## src/rtl/store_buffer_unit.sv

```systemverilog
// Store path: decodes RISC-V store funct3, lane-aligns data and strobes, and queues legal
// stores in a DEPTH-entry in-order FIFO drained to memory. Build option: STORE_BUF_FWD_EN.
module store_buffer_unit #(
  parameter int XLEN   = 32,
  parameter int ADDR_W = 32,
  parameter int DEPTH  = 4
) (
  input  logic                     clk,
  input  logic                     rst,
  input  logic                     req_valid,
  output logic                     req_ready,
  input  logic [2:0]               req_funct3,
  input  logic [ADDR_W-1:0]        req_addr,
  input  logic [XLEN-1:0]          req_data,
  output logic                     misalign,
  input  logic                     flush,
  output logic                     mem_valid,
  input  logic                     mem_ready,
  output logic [ADDR_W-1:0]        mem_addr,
  output logic [XLEN-1:0]          mem_wdata,
  output logic [XLEN/8-1:0]        mem_wstrb,
  output logic [$clog2(DEPTH):0]   count,
  output logic                     empty,
  input  logic [ADDR_W-1:0]        fwd_addr,
  output logic                     fwd_hit,
  output logic [XLEN-1:0]          fwd_data,
  output logic [XLEN/8-1:0]        fwd_strb
);

  localparam int STRB_W = XLEN / 8;
  localparam int LANE_W = $clog2(STRB_W);
  localparam int PTR_W  = $clog2(DEPTH);
  localparam int CNT_W  = PTR_W + 1;

  // Handshakes: a transfer happens on a rising edge where valid and ready are both high;
  // valid never depends on ready, and mem_* hold steady while mem_valid is high and
  // mem_ready low. req_ready is based on the registered count only (no same-cycle pop).

  logic [LANE_W-1:0] laneOff;
  logic [LANE_W-1:0] alignMask;
  logic [STRB_W-1:0] sizeStrb;
  logic [XLEN-1:0]   dataMask;
  logic              legalOp;
  logic              misalignedAddr;
  logic              reqLegal;
  logic [XLEN-1:0]   laneWdata;
  logic [STRB_W-1:0] laneWstrb;
  logic [ADDR_W-1:0] wordAddr;

  logic              accept;
  logic              push;
  logic              pop;

  logic [PTR_W-1:0]  headPtr;
  logic [PTR_W-1:0]  tailPtr;
  logic [CNT_W-1:0]  occupancy;
  logic              misalignQ;

  logic [ADDR_W-1:0] entAddr [DEPTH];
  logic [XLEN-1:0]   entData [DEPTH];
  logic [STRB_W-1:0] entStrb [DEPTH];

  assign laneOff  = req_addr[LANE_W-1:0];
  assign wordAddr = {req_addr[ADDR_W-1:LANE_W], {LANE_W{1'b0}}};

  // Size decode: sizeStrb is the unshifted byte mask, alignMask the offset bits that must be 0.
  always_comb begin
    sizeStrb  = '0;
    alignMask = '0;
    legalOp   = 1'b1;
    case (req_funct3)
      3'b000: sizeStrb = STRB_W'(1);
      3'b001: begin
        sizeStrb  = STRB_W'(2'b11);
        alignMask = LANE_W'(1);
      end
      3'b010: begin
        sizeStrb  = STRB_W'(4'hF);
        alignMask = LANE_W'(3);
      end
      3'b011: begin
        if (XLEN == 64) begin
          sizeStrb  = '1;
          alignMask = LANE_W'(7);
        end else begin
          legalOp = 1'b0;
        end
      end
      default: legalOp = 1'b0;
    endcase
  end

  always_comb begin
    dataMask = '0;
    for (int b = 0; b < STRB_W; b++) begin
      dataMask[8*b +: 8] = {8{sizeStrb[b]}};
    end
  end

  assign misalignedAddr = |(laneOff & alignMask);
  assign reqLegal       = legalOp & ~misalignedAddr;
  assign laneWdata      = (req_data & dataMask) << {laneOff, 3'b000};
  assign laneWstrb      = sizeStrb << laneOff;

  assign req_ready = (occupancy != CNT_W'(DEPTH));
  assign accept    = req_valid & req_ready;
  assign push      = accept & reqLegal & ~flush;
  assign pop       = mem_valid & mem_ready & ~flush;

  always_ff @(posedge clk) begin
    if (rst) begin
      headPtr   <= '0;
      tailPtr   <= '0;
      occupancy <= '0;
      misalignQ <= 1'b0;
    end else begin
      // A rejected request still pulses misalign even when a flush lands in the same cycle.
      misalignQ <= accept & ~reqLegal;
      if (flush) begin
        headPtr   <= '0;
        tailPtr   <= '0;
        occupancy <= '0;
      end else begin
        if (push) tailPtr <= tailPtr + 1'b1;
        if (pop)  headPtr <= headPtr + 1'b1;
        case ({push, pop})
          2'b10:   occupancy <= occupancy + 1'b1;
          2'b01:   occupancy <= occupancy - 1'b1;
          default: occupancy <= occupancy;
        endcase
      end
    end
  end

  // Entry storage carries no reset; only slots inside [head, head+count) are ever observed.
  always_ff @(posedge clk) begin
    if (push) begin
      entAddr[tailPtr] <= wordAddr;
      entData[tailPtr] <= laneWdata;
      entStrb[tailPtr] <= laneWstrb;
    end
  end

  assign count     = occupancy;
  assign empty     = (occupancy == '0);
  assign mem_valid = ~empty;
  assign misalign  = misalignQ;
  assign mem_addr  = entAddr[headPtr];
  assign mem_wdata = entData[headPtr];
  assign mem_wstrb = entStrb[headPtr];

`ifdef STORE_BUF_FWD_EN
  logic [XLEN-1:0]   fwdDataC;
  logic [STRB_W-1:0] fwdStrbC;
  logic [PTR_W-1:0]  probeIdx;
  logic              unusedFwdLow;

  // Walk oldest to youngest so a younger matching byte overwrites an older one.
  always_comb begin
    fwdDataC = '0;
    fwdStrbC = '0;
    probeIdx = '0;
    for (int k = 0; k < DEPTH; k++) begin
      probeIdx = headPtr + PTR_W'(k);
      if ((CNT_W'(k) < occupancy) &&
          (entAddr[probeIdx][ADDR_W-1:LANE_W] == fwd_addr[ADDR_W-1:LANE_W])) begin
        for (int b = 0; b < STRB_W; b++) begin
          if (entStrb[probeIdx][b]) begin
            fwdDataC[8*b +: 8] = entData[probeIdx][8*b +: 8];
            fwdStrbC[b]        = 1'b1;
          end
        end
      end
    end
  end

  assign fwd_data     = fwdDataC;
  assign fwd_strb     = fwdStrbC;
  assign fwd_hit      = |fwdStrbC;
  assign unusedFwdLow = ^fwd_addr[LANE_W-1:0];
`else
  logic unusedFwd;

  assign fwd_data  = '0;
  assign fwd_strb  = '0;
  assign fwd_hit   = 1'b0;
  assign unusedFwd = ^fwd_addr;
`endif

endmodule
```

## config.mk

```make
export PLATFORM = asap7
export DESIGN_NAME = store_buffer_unit
export DESIGN_NICKNAME = d
export VERILOG_FILES = /design/src/rtl/store_buffer_unit.sv
export SDC_FILE = /design/constraint.sdc
export NUM_CORES = 1
export LEC_CHECK = 0
export BUFFER_PORTS_ARGS = -buffer_cell BUFx4_ASAP7_75t_R
export CAP_MARGIN = 20
export CORE_UTILIZATION = 58
export CORNER = WC
export DETAILED_ROUTE_END_ITERATION = 6
export GPL_TIMING_DRIVEN = 0
export PLACE_DENSITY = 0.8
export SKIP_CTS_REPAIR_TIMING = 1
export SLEW_MARGIN = 20
export SYNTH_ARGS = -nofsm -noshare
export SYNTH_HDL_FRONTEND = slang
export SYNTH_SLANG_ARGS = --single-unit
```

## constraint.sdc

```tcl
# times in ps, capacitances in fF
create_clock -name clk -period 640 [get_ports clk]
set_clock_uncertainty 20 [all_clocks]
set_input_delay 128 -clock clk [delete_from_list [all_inputs] [get_ports clk]]
set_output_delay 128 -clock clk [all_outputs]
set_load 2 [all_outputs]
```

## asap7_excerpts/config.mk

```make
# From asap7/config.mk (excerpt)
# The design's config.mk overrides what is set with ?=.
export DONT_USE_CELLS          = *x1p*_ASAP7* *xp*_ASAP7*
export DONT_USE_CELLS          += SDF* ICG*
export PLACE_DENSITY ?= 0.60
export MIN_ROUTING_LAYER       ?= M2
export MIN_CLK_ROUTING_LAYER   ?= M4
export MAX_ROUTING_LAYER       ?= M7
```

## asap7_excerpts/tech.lef

```lef
# From asap7/lef/asap7_tech_1x_201209.lef (excerpt)
LAYER M1
  TYPE ROUTING ;
  DIRECTION VERTICAL ;
  PITCH 0.036 ;
  WIDTH 0.018 ;
END M1
LAYER M2
  TYPE ROUTING ;
  DIRECTION HORIZONTAL ;
  WIDTH 0.018 ;
  PITCH 0.045 0.036 ;
END M2
LAYER M3
  TYPE ROUTING ;
  DIRECTION VERTICAL ;
  PITCH 0.036 ;
  WIDTH 0.018 ;
END M3
LAYER M4
  TYPE ROUTING ;
  DIRECTION HORIZONTAL ;
  PITCH 0.048 ;
  WIDTH 0.024 ;
END M4
LAYER M5
  TYPE ROUTING ;
  DIRECTION VERTICAL ;
  PITCH 0.048 ;
  WIDTH 0.024 ;
END M5
LAYER M6
  TYPE ROUTING ;
  DIRECTION HORIZONTAL ;
  PITCH 0.064 ;
  WIDTH 0.032 ;
END M6
LAYER M7
  TYPE ROUTING ;
  DIRECTION VERTICAL ;
  PITCH 0.064 ;
  WIDTH 0.032 ;
  TYPE ROUTING ;
  DIRECTION VERTICAL ;
END M7
# From asap7/lef/asap7sc7p5t_28_R_1x_220121a.lef (excerpt)
SITE asap7sc7p5t
  CLASS CORE ;
  SIZE 0.054 BY 0.270 ;
END asap7sc7p5t
```

## asap7_excerpts/setRC.tcl

```tcl
# From asap7/setRC.tcl (excerpt)
# Resistance in kohm and capacitance in fF, per um of wire. Final timing uses extracted values instead.
set_layer_rc -layer M2 -resistance 4.62311E-02 -capacitance 1.84542E-01
set_layer_rc -layer M3 -resistance 3.63251E-02 -capacitance 1.53955E-01
set_layer_rc -layer M4 -resistance 2.03083E-02 -capacitance 1.89434E-01
set_layer_rc -layer M5 -resistance 1.93005E-02 -capacitance 1.71593E-01
set_layer_rc -layer M6 -resistance 1.18619E-02 -capacitance 1.76146E-01
set_layer_rc -layer M7 -resistance 1.25311E-02 -capacitance 1.47030E-01
set_wire_rc -signal -resistance 3.23151E-02 -capacitance 1.73323E-01
set_wire_rc -clock -resistance 5.13971E-02 -capacitance 1.44549E-01
```

## asap7_excerpts/cells.lib

```liberty
/* Parts of the Liberty data used for synthesis and timing (excerpt, values as in the source).
   Cells: for some kinds of gate, the type with the most total area after synthesis (run 1). Some
   cells of the worst setup path after synthesis (run 1) are included. Delay tables are given for
   some arcs of that path, cut to the rows and columns near its slews and loads. Of an arc's
   conditions, only those that set its delay on the path are kept. Further tables are examples, with
   their first few index points only. All files have the units and conditions of the first.
   Everything else is left out. */
/* asap7/lib/NLDM/asap7sc7p5t_AO_RVT_SS_nldm_211120.lib.gz */
library (asap7sc7p5t_AO_RVT_SS_nldm_211120) {
  delay_model : table_lookup;
  capacitive_load_unit (1,ff);
  leakage_power_unit : "1pW";
  time_unit : "1ps";
  voltage_unit : "1V";
  nom_temperature : 100;
  nom_voltage : 0.63;
  operating_conditions (PVT_0P63V_100C) {
    process : 1;
    temperature : 100;
    voltage : 0.63;
  }
  lu_table_template (delay_template_7x7_x1) {
    variable_1 : input_net_transition;
    variable_2 : total_output_net_capacitance;
  }
  cell (AO21x1_ASAP7_75t_R) {
    area : 0.08748;
    leakage_power () {
      value : 1595.57;
    }
    pin (Y) {
      direction : output;
      function : "(A1 * A2) + (B)";
      timing () {
        related_pin : "A2";
        timing_sense : positive_unate;
        timing_type : combinational;
        cell_fall (delay_template_7x7_x1) {
          index_1 ("10, 20, 40");
          index_2 ("1.44, 2.88");
          values ( \
            "34.3991, 42.2846", \
            "37.2763, 45.1823", \
            "42.9665, 50.8931" \
          );
        }
      }
    }
    pin (A1) {
      direction : input;
      capacitance : 0.514506;
      rise_capacitance : 0.514506;
      fall_capacitance : 0.50706;
    }
    pin (A2) {
      direction : input;
      capacitance : 0.528252;
      rise_capacitance : 0.528014;
      fall_capacitance : 0.528252;
    }
    pin (B) {
      direction : input;
      capacitance : 0.529141;
      rise_capacitance : 0.525341;
      fall_capacitance : 0.529141;
    }
  }
}
/* asap7/lib/NLDM/asap7sc7p5t_INVBUF_RVT_SS_nldm_220122.lib.gz */
library (asap7sc7p5t_INVBUF_RVT_SS_nldm_211120) {
  lu_table_template (delay_template_7x7_x1) {
    variable_1 : input_net_transition;
    variable_2 : total_output_net_capacitance;
  }
  cell (BUFx3_ASAP7_75t_R) {
    area : 0.08748;
    pin (Y) {
      direction : output;
      function : "A";
      timing () {
        related_pin : "A";
        timing_sense : positive_unate;
        timing_type : combinational;
        cell_fall (delay_template_7x7_x1) {
          index_1 ("5, 10");
          index_2 ("2.88, 5.76");
          values ( \
            "28.1881, 33.8516", \
            "29.8185, 35.4588" \
          );
        }
      }
    }
    pin (A) {
      direction : input;
      capacitance : 0.587707;
      rise_capacitance : 0.587656;
      fall_capacitance : 0.587707;
    }
  }
}
/* asap7/lib/NLDM/asap7sc7p5t_OA_RVT_SS_nldm_211120.lib.gz */
library (asap7sc7p5t_OA_RVT_SS_nldm_211120) {
  lu_table_template (delay_template_7x7_x1) {
    variable_1 : input_net_transition;
    variable_2 : total_output_net_capacitance;
  }
  cell (OA21x2_ASAP7_75t_R) {
    area : 0.10206;
    pin (Y) {
      direction : output;
      function : "(A1 * B) + (A2 * B)";
      timing () {
        related_pin : "B";
        timing_sense : positive_unate;
        timing_type : combinational;
        when : "(A1 * !A2)";
        cell_rise (delay_template_7x7_x1) {
          index_1 ("20, 40");
          index_2 ("1.44, 2.88");
          values ( \
            "35.238, 41.0318", \
            "40.1875, 45.9779" \
          );
        }
      }
    }
    pin (A1) {
      direction : input;
      capacitance : 0.513005;
      rise_capacitance : 0.508331;
      fall_capacitance : 0.513005;
    }
    pin (A2) {
      direction : input;
      capacitance : 0.542924;
      rise_capacitance : 0.542924;
      fall_capacitance : 0.542145;
    }
    pin (B) {
      direction : input;
      capacitance : 0.531608;
      rise_capacitance : 0.531608;
      fall_capacitance : 0.525547;
    }
  }
}
/* asap7/lib/NLDM/asap7sc7p5t_SEQ_RVT_SS_nldm_220123.lib */
library (asap7sc7p5t_SEQ_RVT_SS_nldm_220123) {
  power_lut_template (passive_power_template_7x1) {
    variable_1 : input_transition_time;
  }
  cell (DFFHQNx1_ASAP7_75t_R) {
    area : 0.2916;
    leakage_power () {
      value : 3148.24;
    }
    pin (QN) {
      direction : output;
      function : "IQN";
    }
    pin (CLK) {
      direction : input;
      capacitance : 0.446638;
      rise_capacitance : 0.446567;
      fall_capacitance : 0.446638;
      internal_power () {
        when : "(!D * !QN)";
        fall_power (passive_power_template_7x1) {
          index_1 ("5, 10, 20");
          values ( \
            "0.451302, 0.449199, 0.445102" \
          );
        }
      }
    }
    pin (D) {
      direction : input;
      capacitance : 0.524726;
      rise_capacitance : 0.524726;
      fall_capacitance : 0.518657;
    }
    ff (IQN,IQNN) {
      clocked_on : "CLK";
      next_state : "!D";
    }
  }
}
/* asap7/lib/NLDM/asap7sc7p5t_SIMPLE_RVT_SS_nldm_211120.lib.gz */
library (asap7sc7p5t_SIMPLE_RVT_SS_nldm_211120) {
  lu_table_template (delay_template_7x7_x1) {
    variable_1 : input_net_transition;
    variable_2 : total_output_net_capacitance;
  }
  cell (NAND2x1_ASAP7_75t_R) {
    area : 0.08748;
    leakage_power () {
      value : 1019.9;
    }
    pin (Y) {
      direction : output;
      function : "(!A) + (!B)";
      timing () {
        related_pin : "B";
        timing_sense : negative_unate;
        timing_type : combinational;
        cell_rise (delay_template_7x7_x1) {
          index_1 ("10, 20, 40");
          index_2 ("0.72, 1.44");
          values ( \
            "13.9611, 18.9133", \
            "17.548, 22.3197", \
            "23.1055, 29.3877" \
          );
        }
      }
    }
    pin (A) {
      direction : input;
      capacitance : 0.924899;
      rise_capacitance : 0.924899;
      fall_capacitance : 0.89242;
    }
    pin (B) {
      direction : input;
      capacitance : 0.924444;
      rise_capacitance : 0.924352;
      fall_capacitance : 0.924444;
    }
  }
  cell (OR5x1_ASAP7_75t_R) {
    area : 0.11664;
    pin (Y) {
      direction : output;
      function : "(A) + (B) + (C) + (D) + (E)";
      timing () {
        related_pin : "E";
        timing_sense : positive_unate;
        timing_type : combinational;
        cell_fall (delay_template_7x7_x1) {
          index_1 ("20, 40");
          index_2 ("0.72, 1.44");
          values ( \
            "73.7134, 80.7947", \
            "76.7967, 83.8743" \
          );
        }
      }
    }
    pin (A) {
      direction : input;
      capacitance : 0.483058;
      rise_capacitance : 0.483058;
      fall_capacitance : 0.480976;
    }
    pin (B) {
      direction : input;
      capacitance : 0.434739;
      rise_capacitance : 0.428503;
      fall_capacitance : 0.434739;
    }
    pin (C) {
      direction : input;
      capacitance : 0.433194;
      rise_capacitance : 0.425076;
      fall_capacitance : 0.433194;
    }
    pin (D) {
      direction : input;
      capacitance : 0.434474;
      rise_capacitance : 0.424912;
      fall_capacitance : 0.434474;
    }
    pin (E) {
      direction : input;
      capacitance : 0.47167;
      rise_capacitance : 0.461119;
      fall_capacitance : 0.47167;
    }
  }
}
```

The excerpt's cells in the synthesized netlist (run 1)
Instances and area: DFFHQNx1 (number 274, total area 79.898 um^2); AO21x1 (number 300, total area 26.244 um^2); NAND2x1 (number 160, total area 13.997 um^2); OA21x2 (number 96, total area 9.798 um^2); BUFx3 (number 27, total area 2.362 um^2); OR5x1 (number 4, total area 0.467 um^2); other types (24) (number 731, total area 60.959 um^2); total (number 1592, total area 193.724 um^2).

Cell delays on the worst setup path before layout (run 1)
OpenSTA, ideal clock, no wires.

Path kind: input to register. Arrival at the input port: 128.0 ps.

Arc by arc: BUFx3 (arc A to Y, transitions fall to fall, input transition 0.0 ps, fanout 7, output load 4.45 fF, arc delay 29.7 ps); OR3x1 (arc B to Y, transitions fall to fall, input transition 22.3 ps, fanout 2, output load 1.41 fF, arc delay 51.4 ps); AO21x1 (arc A2 to Y, transitions fall to fall, input transition 25.9 ps, fanout 6, output load 2.87 fF, arc delay 46.8 ps); OR5x1 (arc E to Y, transitions fall to fall, input transition 35.6 ps, fanout 1, output load 1.12 fF, arc delay 80.0 ps); BUFx6f (arc A to Y, transitions fall to fall, input transition 31.0 ps, fanout 7, output load 5.62 fF, arc delay 35.8 ps); BUFx12f (arc A to Y, transitions fall to fall, input transition 17.1 ps, fanout 10, output load 7.07 fF, arc delay 28.8 ps); BUFx12f (arc A to Y, transitions fall to fall, input transition 14.0 ps, fanout 10, output load 9.24 fF, arc delay 29.0 ps); NAND2x1 (arc B to Y, transitions fall to rise, input transition 15.9 ps, fanout 1, output load 0.53 fF, arc delay 14.8 ps); OA21x2 (arc B to Y, transitions rise to rise, input transition 26.4 ps, fanout 1, output load 0.52 fF, arc delay 33.1 ps).

Data arrival time: 477.5 ps. Data required time: 591.8 ps. Slack: 114.2 ps.

==> impl_metrics.env, run 1 <==
export IMPL_status="finished with violations"
export IMPL_violations="setup timing"
export IMPL_setup_viol=4
export IMPL_cts_root_buf="BUFx4"
export IMPL_power_leakage_uw=3.340
export IMPL_path_class="flop to primary output"
export IMPL_period_share_pct=100.3
export IMPL_synth_avg_cell_area_um2=0.1217
export IMPL_diodes=0
export IMPL_synthesis_area_um2=193.7
export IMPL_max_cap_viol_count=0
export IMPL_clk_pin_slew_ps=22
export IMPL_hold_path_class="input pin to flop"
export IMPL_syn_inst=1592
export IMPL_ios=216
export IMPL_fmax_ghz=1.558
export IMPL_synth_largest_area_cell="DFFHQNx1"
export IMPL_hold_slack_ps=13.08
export IMPL_crit_fanout=10
export IMPL_final_cells=1971
export IMPL_power_density_nw_per_um2=4370
export IMPL_rsz0062_at_grt="true"
export IMPL_clkSinkCount=274
export IMPL_dpl_cell_count=1906
export IMPL_first_pass_iters=4
export IMPL_drive_gt1_share_pct=37.67
export IMPL_grt_pass1_vias=13020
export IMPL_synth_compound_area_share_pct=27.02
export IMPL_cts_tree="built"
export IMPL_worst_slack_ps=-1.929
export IMPL_design_die_area_um2=411.1
export IMPL_synth_xor_area_share_pct=0.5795
export IMPL_port_buffer_count=142
export IMPL_ir_drop_v=0.001341
export IMPL_finalHoldViolCount=0
export IMPL_clk_latency_ps=133
export IMPL_synth_main_ff_cell="DFFHQNx1"
export IMPL_power_uw=980.1
export IMPL_fin_nets=1920
export IMPL_tightestPinTransition_ps=136.3
export IMPL_gp_congestion=0.5813
export IMPL_synthTopCellsByArea="DFFHQNx1 (41%), AO21x1 (14%), NAND2x1 (7.2%), AND2x2 (7.0%), NOR2x1 (5.7%)"
export IMPL_max_slew_margin_pct=57.39
export IMPL_coreArea_um2=329.2
export IMPL_yosys_area_share_simple_pct=21.29
export IMPL_place_hpwl_um=3151
export IMPL_cp_start_kind="flop"
export IMPL_grt_pass1_wl_um=6700
export IMPL_cts_buffer_depth=3
export IMPL_ys_warn_count=1
export IMPL_routed_wl_um=4369
export IMPL_synthToLayoutAreaGrowth_pct=15.78
export IMPL_grt_usage_pct=12.65
export IMPL_yosys_register_bits=274
export IMPL_grt_max_degree=12
export IMPL_cts_made_buffers=35
export IMPL_finalSetupTns_ps=-2.794
export IMPL_synth_cells_most_frequent="AO21x1 (300), DFFHQNx1 (274), NAND2x1 (160), AND2x2 (156), INVx1 (155)"
export IMPL_netlist_area_leader_share_pct=41.24
export IMPL_synth_comb_area_leader="compound AO/OA/AOI/OAI gates"
export IMPL_utilization_pct=68.13
export IMPL_drc=0
export IMPL_die_h_um=20.28
export IMPL_htree_levels=2
export IMPL_yosysUniqueCellTypes=30
export IMPL_rows=67
export IMPL_drt_iter0_drc=368
export IMPL_synth_most_common_cell="AO21x1"
export IMPL_initial_core_util_pct=58.85
export IMPL_endpoint_kind="primary output"
export IMPL_routedWlPerCell_um=2.217
export IMPL_synth_adder_area_share_pct=0
export IMPL_worstPathRequired_ps=492
export IMPL_seq_area_frac_synth_pct=41.24
export IMPL_die_w_um=20.28
export IMPL_overflow=0
export IMPL_synthArstFlopShare_pct=0
export IMPL_worstPathArrival_ps=494
export IMPL_viasPerCell=7.271
export IMPL_slew_viol_final=0
export IMPL_vias=14330
export IMPL_drtAntennaViolNets=0
export IMPL_fin_crit_ps=641.9
==> routing by layer <==
metal | part of all wire (%) | wire (µm) | track usage [%] | up-vias
M6 | 0 | 0 | 0 | 0
M4 | 11 | 500 | 3.268 | 151
M5 | 2.7 | 118 | 2.247 | 0
M1 | - | - | - | 5567
M2 | 37 | 1634 | 29.79 | 7633
M3 | 48 | 2116 | 26.05 | 981
M7 | 0 | 0 | 0 | -
==> flip-flops by register name, summed over array words and instances (netlist names), named ones only <==
name	flops
headPtr	2
misalign	1
entAddr	120
tailPtr	2
entStrb	16
entData	128
count	3
==> final timing paths <==
| kind | cells past startpoint | to | slack (ps) | start |
|---|---|---|---|---|
| min | 3 | misalign | 13 | rst |
| min reg2reg | 2 | entData[3][10] | 77 | entData[3][10] |
| max | 6 | mem_wdata[31] | -2 | flop |
| max reg2reg | 7 | entAddr[0][23] | 102 | count[1] |
==> kinds of logic after synthesis <==
logic type      count (synthesis)
simple gates                  468
buf+inv                       310
other cells                     1
flops                         274
compound gates                532
xor+xnor                        7
==> area by class of cell <==
class | count | area, µm²
plain buffers | 155 | 13.94
multi-input cells | 1007 | 94.71
clock inverters | 1 | 0.07290
well taps | 134 | 3.907
fillers | 1814 | 104.9
inverters | 155 | 6.780
repair buffers | 149 | 15.24
tie cells | 39 | 1.706
flip-flops and latches | 274 | 79.90
clock buffers | 57 | 8.048
==> critical path, stage by stage, from the launching register on <==
cell and delay [ps]:
DFFHQNx1 83, BUFx3 42, BUFx6f 38, BUFx3 50, OA211x2 59, AO21x1 40, BUFx4 45
==> report_power, final <==
part / switching [µW] / internal [µW] / leakage, µW
clock: 139 / 179 / 0.145
combinational: 78.8 / 110 / 2.36
sequential: 17.0 / 454 / 0.838
==> stage by stage <==
| stage | area, µm² | worst slack [ps] |
|---|---|---|
| 6_report | 224.3 | -1.929 |
| 5_1_grt | 224.3 | -15.35 |
| 4_1_cts | 221.9 | -46.05 |
| 3_5_place_dp | 213.8 | 25.99 |
| 3_3_place_gp | 213.8 | 26.41 |
| 2_1_floorplan | 195.4 | 114.2 |
==> cell usage in the layout (no fill, tap or decap), types with 32 or more instances in the layout <==
cell,netlist,routed
AND2x2,156,156
AO21x1,300,300
AOI21x1,34,34
BUFx2,123,103
BUFx3,27,42
BUFx4,0,140
BUFx8,0,32
DFFHQNx1,274,274
INVx1,155,155
NAND2x1,160,160
NOR2x1,126,126
OA211x2,67,67
OA21x2,96,96
TIELOx1,1,39
(Power assumes the default switching activity.)
==> run 2: changes to the inputs <==
CORE_UTILIZATION = 45   (was 58)
PLACE_DENSITY = 0.65   (was 0.8)
SETUP_SLACK_MARGIN = 40.0   (was default)
==> run 2 against run 1 <==
Effect of this change: wire length is 8.5% higher; sequential cell count stayed put; sequential share of layout area is 0.15 points lower; combinational power is 2% higher; sequential power hardly changed; final area is 0.42% higher; worst hold slack worse by 2.1 ps; critical path depth stayed put; global-route usage is 1.7 points lower; setup slack worse by 2.1 ps; clock power is 3% lower; the run still ends with setup timing unresolved; count of clock-buffer cells in the layout is 1 higher; highest routed layer unchanged.
==> impl_metrics.env, run 2 (synthesis results as in run 1) <==
export IMPL_wl_m3_um=2233
export IMPL_utilization_pct=53.07
export IMPL_overflow=0
export IMPL_final_cells=1987
export IMPL_drt_iter0_drc=266
export IMPL_first_pass_iters=4
export IMPL_wl_m2_um=1895
export IMPL_worstHoldEndpoint="misalign"
export IMPL_top_register="entData"
export IMPL_power_uw=976.2
export IMPL_final_common_cell="AO21x1"
export IMPL_r2r_start="count[1]"
export IMPL_coreArea_um2=424.4
export IMPL_fillers=2332
export IMPL_netSwitchingFraction_pct=24.03
export IMPL_crit_slowest_cell="DFFHQNx1"
export IMPL_crit_fanout=10
export IMPL_fin_nets=1918
export IMPL_switchingPower_uw=234.5
export IMPL_setup_viol=4
export IMPL_viasPerCell=7.150
export IMPL_status="finished with violations"
export IMPL_routedWlPerCell_um=2.385
export IMPL_worst_slack_ps=-4.004
export IMPL_critical_path_max_stage_delay_ps=107
export IMPL_gp_congestion=0.5623
export IMPL_initial_core_util_pct=45.65
export IMPL_die_h_um=22.75
export IMPL_cp_num_buf_inv=4
export IMPL_pre_cts_slack_ps=15.24
export IMPL_drtAntennaViolNets=0
export IMPL_finalSetupTns_ps=-7.514
export IMPL_cp_start_kind="flop"
export IMPL_ios=216
export IMPL_largest_reg_flops=128
export IMPL_routed_wl_um=4739
export IMPL_power_leakage_uw=3.361
export IMPL_synthToLayoutAreaGrowth_pct=16.27
export IMPL_pwr_share_clk_pct=31.8
export IMPL_drive_gt1_share_pct=37.66
export IMPL_rr_endpoint="entAddr[3][28]"
export IMPL_fmax_ghz=1.553
export IMPL_slew_viol_final=0
export IMPL_port_buffer_count=142
export IMPL_hold_path_class="input pin to flop"
export IMPL_whs_path_depth=3
export IMPL_worstPathArrival_ps=496
export IMPL_ir_drop_v=0.002269
export IMPL_finalHoldViolCount=0
export IMPL_dpl_cell_count=1924
export IMPL_power_density_nw_per_um2=4334
export IMPL_reg_top3="entData (128), entAddr (120), entStrb (16)"
export IMPL_cts_buffer_depth=3
export IMPL_r2r_slack_ps=95
export IMPL_htree_levels=2
export IMPL_worstPathRequired_ps=492
export IMPL_drc=0
export IMPL_endpoint_kind="primary output"
export IMPL_rows=76
export IMPL_path_class="flop to primary output"
export IMPL_power_frac_seq_pct=48.3
export IMPL_grt_usage_pct=10.93
export IMPL_max_cap_viol_count=0
export IMPL_grt_pass1_wl_um=7083
export IMPL_grt_pass1_vias=13030
export IMPL_rr_worst_depth=7
export IMPL_cp_common_cell="BUFx6f"
export IMPL_fin_crit_ps=644.0
export IMPL_place_hpwl_um=3410
export IMPL_clkSinkCount=274
export IMPL_cts_tree="built"
export IMPL_grt_max_degree=11
export IMPL_violations="setup timing"
export IMPL_mostFrequentLayoutCells="AO21x1 (300), DFFHQNx1 (274), NAND2x1 (160), AND2x2 (156), INVx1 (154)"
export IMPL_design_die_area_um2=517.5
export IMPL_rsz0062_at_grt="true"
export IMPL_die_w_um=22.75
export IMPL_crit_chain="INVx2, BUFx6f, BUFx6f, OA211x2, AO21x1, BUFx4"
export IMPL_vias=14210
export IMPL_clk_latency_ps=136
export IMPL_power_frac_comb_pct=19.9
export IMPL_diodes=0
export IMPL_internal_power_uw=738.3
export IMPL_crit_family="buffers and inverters"
export IMPL_cts_root_buf="BUFx4"
export IMPL_period_share_pct=100.6
export IMPL_tightestPinTransition_ps=132.9
export IMPL_max_slew_margin_pct=58.48
export IMPL_wl_m4_um=485
export IMPL_cts_made_buffers=35
export IMPL_hp_start="rst"
export IMPL_clk_pin_slew_ps=23
## run 2: cell types whose count changed in the layout (fill, tap and decap cells not counted), sizes merged
cell / previous run / this run
BUF: 361 / 360
INV: 156 / 155
## run 2: layer usage
layer	vias up	track usage [%]	part of all wire (%)
M7	-	0	0
M6	0	0	0
M5	0	2.130	2.6
M4	142	3.271	10
M3	793	22.06	47
M2	7709	25.75	40
M1	5563	-	-
## run 2: cell type report
| class | count | area [µm²] | area share (%) |
|---|---|---|---|
| Tie cell | 39 | 1.706 | 0.7573 |
| Multi-Input combinational cell | 1007 | 94.71 | 42.05 |
| Tap cell | 152 | 4.432 | 1.968 |
| Inverter | 155 | 6.794 | 3.016 |
| Timing Repair Buffer | 147 | 15.48 | 6.874 |
| Buffer | 155 | 14.36 | 6.376 |
| Clock buffer | 58 | 7.859 | 3.489 |
| Sequential cell | 274 | 79.90 | 35.47 |
## run 2: worst max-delay path by stage
stage | endpoint | slack [ps] | depth (start not counted)
CTS | mem_wdata[24] | -61 | 6
finish | mem_wdata[30] | -4 | 6
global route | mem_wdata[30] | -20 | 6
detailed placement | entAddr[3][28] | 15 | 9
floorplan | entAddr[2][17] | 114 | 9
global placement | entAddr[3][27] | 18 | 9
## run 2: power by group through the flow
stage | combinational [µW] | clock (µW) | sequential [µW]
final | 195 | 310 | 471
after global routing | 205 | 327 | 473
after CTS | 192 | 312 | 472
after detailed placement | 191 | 0 | 484
after global placement | 191 | 0 | 484
after floorplan | 130 | 0 | 483
## run 2: through the flow
| stage | cell area, µm² | hold WS (ps) |
|---|---|---|
| after global routing | 225.2 | 2.209 |
| final | 225.2 | 11.01 |
| after CTS | 222.2 | 6.405 |
| after detailed placement | 214.3 | 76.41 |
| after floorplan | 195.4 | 74.63 |
| after global placement | 214.3 | 76.33 |
## run 2: worst min-delay path, stage by stage
cell and delay [ps]:
BUFx4 28, INVx1 10, AND3x1 21
==> run 3: changes to the inputs <==
GPL_ROUTABILITY_DRIVEN = 0   (was default)
MAX_ROUTING_LAYER = M5   (was default)
==> run 3 against run 2 <==
Effect of this change: the flow still finishes with violations (setup timing); register-to-register slack better by 2 ps; power about the same; utilization is 0.12 points higher; via count decreased by 0.84%; global-route usage rose by 3.3 points; critical path type unchanged; critical endpoint unchanged; largest cell class unchanged; highest routed layer unchanged.
==> impl_metrics.env, run 3 (synthesis results as in run 1) <==
export IMPL_rows=76
export IMPL_design_die_area_um2=517.5
export IMPL_drc=0
export IMPL_tightestPinTransition_ps=133.1
export IMPL_utilization_pct=53.20
export IMPL_pre_cts_slack_ps=15.17
export IMPL_max_slew_margin_pct=58.40
export IMPL_max_cap_viol_count=0
export IMPL_die_h_um=22.75
export IMPL_hold_path_class="input pin to flop"
export IMPL_crit_family="buffers and inverters"
export IMPL_first_pass_iters=3
export IMPL_routed_wl_um=4735
export IMPL_crit_chain="INVx2, BUFx6f, BUFx6f, OA211x2, AO21x1, BUFx4"
export IMPL_finalSetupTns_ps=-12.90
export IMPL_htree_levels=2
export IMPL_fmax_ghz=1.552
export IMPL_diodes=0
export IMPL_fin_crit_ps=644.5
export IMPL_drt_iter0_drc=280
export IMPL_vias=14090
export IMPL_violations="setup timing"
export IMPL_ios=216
export IMPL_fin_nets=1919
export IMPL_clkSinkCount=274
export IMPL_finalHoldViolCount=0
export IMPL_critical_path_max_stage_delay_ps=107
export IMPL_status="finished with violations"
export IMPL_cp_start_kind="flop"
export IMPL_ir_drop_v=0.002267
export IMPL_clk_pin_slew_ps=23
export IMPL_setup_viol=5
export IMPL_power_density_nw_per_um2=4323
export IMPL_place_hpwl_um=3410
export IMPL_cp_num_buf_inv=4
export IMPL_power_leakage_uw=3.380
export IMPL_clk_latency_ps=135
export IMPL_grt_usage_pct=14.24
export IMPL_cts_tree="built"
export IMPL_cts_root_buf="BUFx4"
export IMPL_reg_top3="entData (128), entAddr (120), entStrb (16)"
export IMPL_largest_reg_flops=128
export IMPL_drtAntennaViolNets=0
export IMPL_cp_common_cell="BUFx6f"
export IMPL_mostFrequentLayoutCells="AO21x1 (300), DFFHQNx1 (274), NAND2x1 (160), AND2x2 (156), INVx1 (154)"
export IMPL_top_register="entData"
export IMPL_crit_fanout=10
export IMPL_endpoint_kind="primary output"
export IMPL_placed_area_um2=214.3
export IMPL_grt_max_degree=11
export IMPL_design_area_um2=225.8
export IMPL_overflow=0
export IMPL_initial_core_util_pct=45.65
export IMPL_grt_pass1_vias=13060
export IMPL_routedWlPerCell_um=2.382
export IMPL_rsz0062_at_grt="true"
export IMPL_worstPathRequired_ps=492
export IMPL_worstPathArrival_ps=497
export IMPL_coreArea_um2=424.4
export IMPL_path_class="flop to primary output"
export IMPL_final_common_cell="AO21x1"
export IMPL_die_w_um=22.75
export IMPL_period_share_pct=100.7
export IMPL_crit_slowest_cell="DFFHQNx1"
export IMPL_cts_made_buffers=35
export IMPL_grt_pass1_wl_um=7078
export IMPL_worst_slack_ps=-4.509
export IMPL_slew_viol_final=0
export IMPL_cts_buffer_depth=3
export IMPL_synthToLayoutAreaGrowth_pct=16.54
export IMPL_viasPerCell=7.087
export IMPL_drive_gt1_share_pct=37.69
export IMPL_port_buffer_count=142
run 3: worst min-delay path, stage by stage:
cell	delay, ps
BUFx4	28
INVx1	10
AND3x1	21
run 3: final cells by class:
class | count | area (µm²)
plain buffers | 155 | 14.68
clock buffers | 58 | 7.859
fillers | 2330 | 198.6
inverters | 155 | 6.794
multi-input cells | 1007 | 94.71
flip-flops and latches | 274 | 79.90
well taps | 152 | 4.432
tie cells | 39 | 1.706
repair buffers | 148 | 15.67
run 3: final timing paths:
check | startpoint | to | slack, ps | cells past startpoint
worst max-delay path | flop | mem_wdata[30] | -5 | 6
worst min-delay path | rst | misalign | 12 | 3
worst max register to register | count[1] | entAddr[3][28] | 97 | 7
worst min register to register | entAddr[3][14] | entAddr[3][14] | 77 | 2
run 3: stage by stage:
step	hold WS, ps	power [µW]	cells
after floorplan	74.63	613.4	1630
after global placement	76.34	674.7	1924
after detailed placement	76.42	675.9	1924
after CTS	6.364	976.0	1982
after global routing	2.262	1005	1988
final	11.76	976.0	1988
run 3: power by group:
group | internal, µW | switching [µW] | total [µW]
sequential | 454 | 16.7 | 471
clock | 172 | 137 | 310
combinational | 112 | 80.2 | 195
total | 738 | 234 | 976
run 3: routing by layer:
metal	share of wire [%]	wire (µm)	global-route usage (%)
M6	0	0	-
M2	42	1969	26.09
M5	2.7	127	2.178
M4	8.8	417	2.960
M3	47	2221	22.03
M7	0	0	-
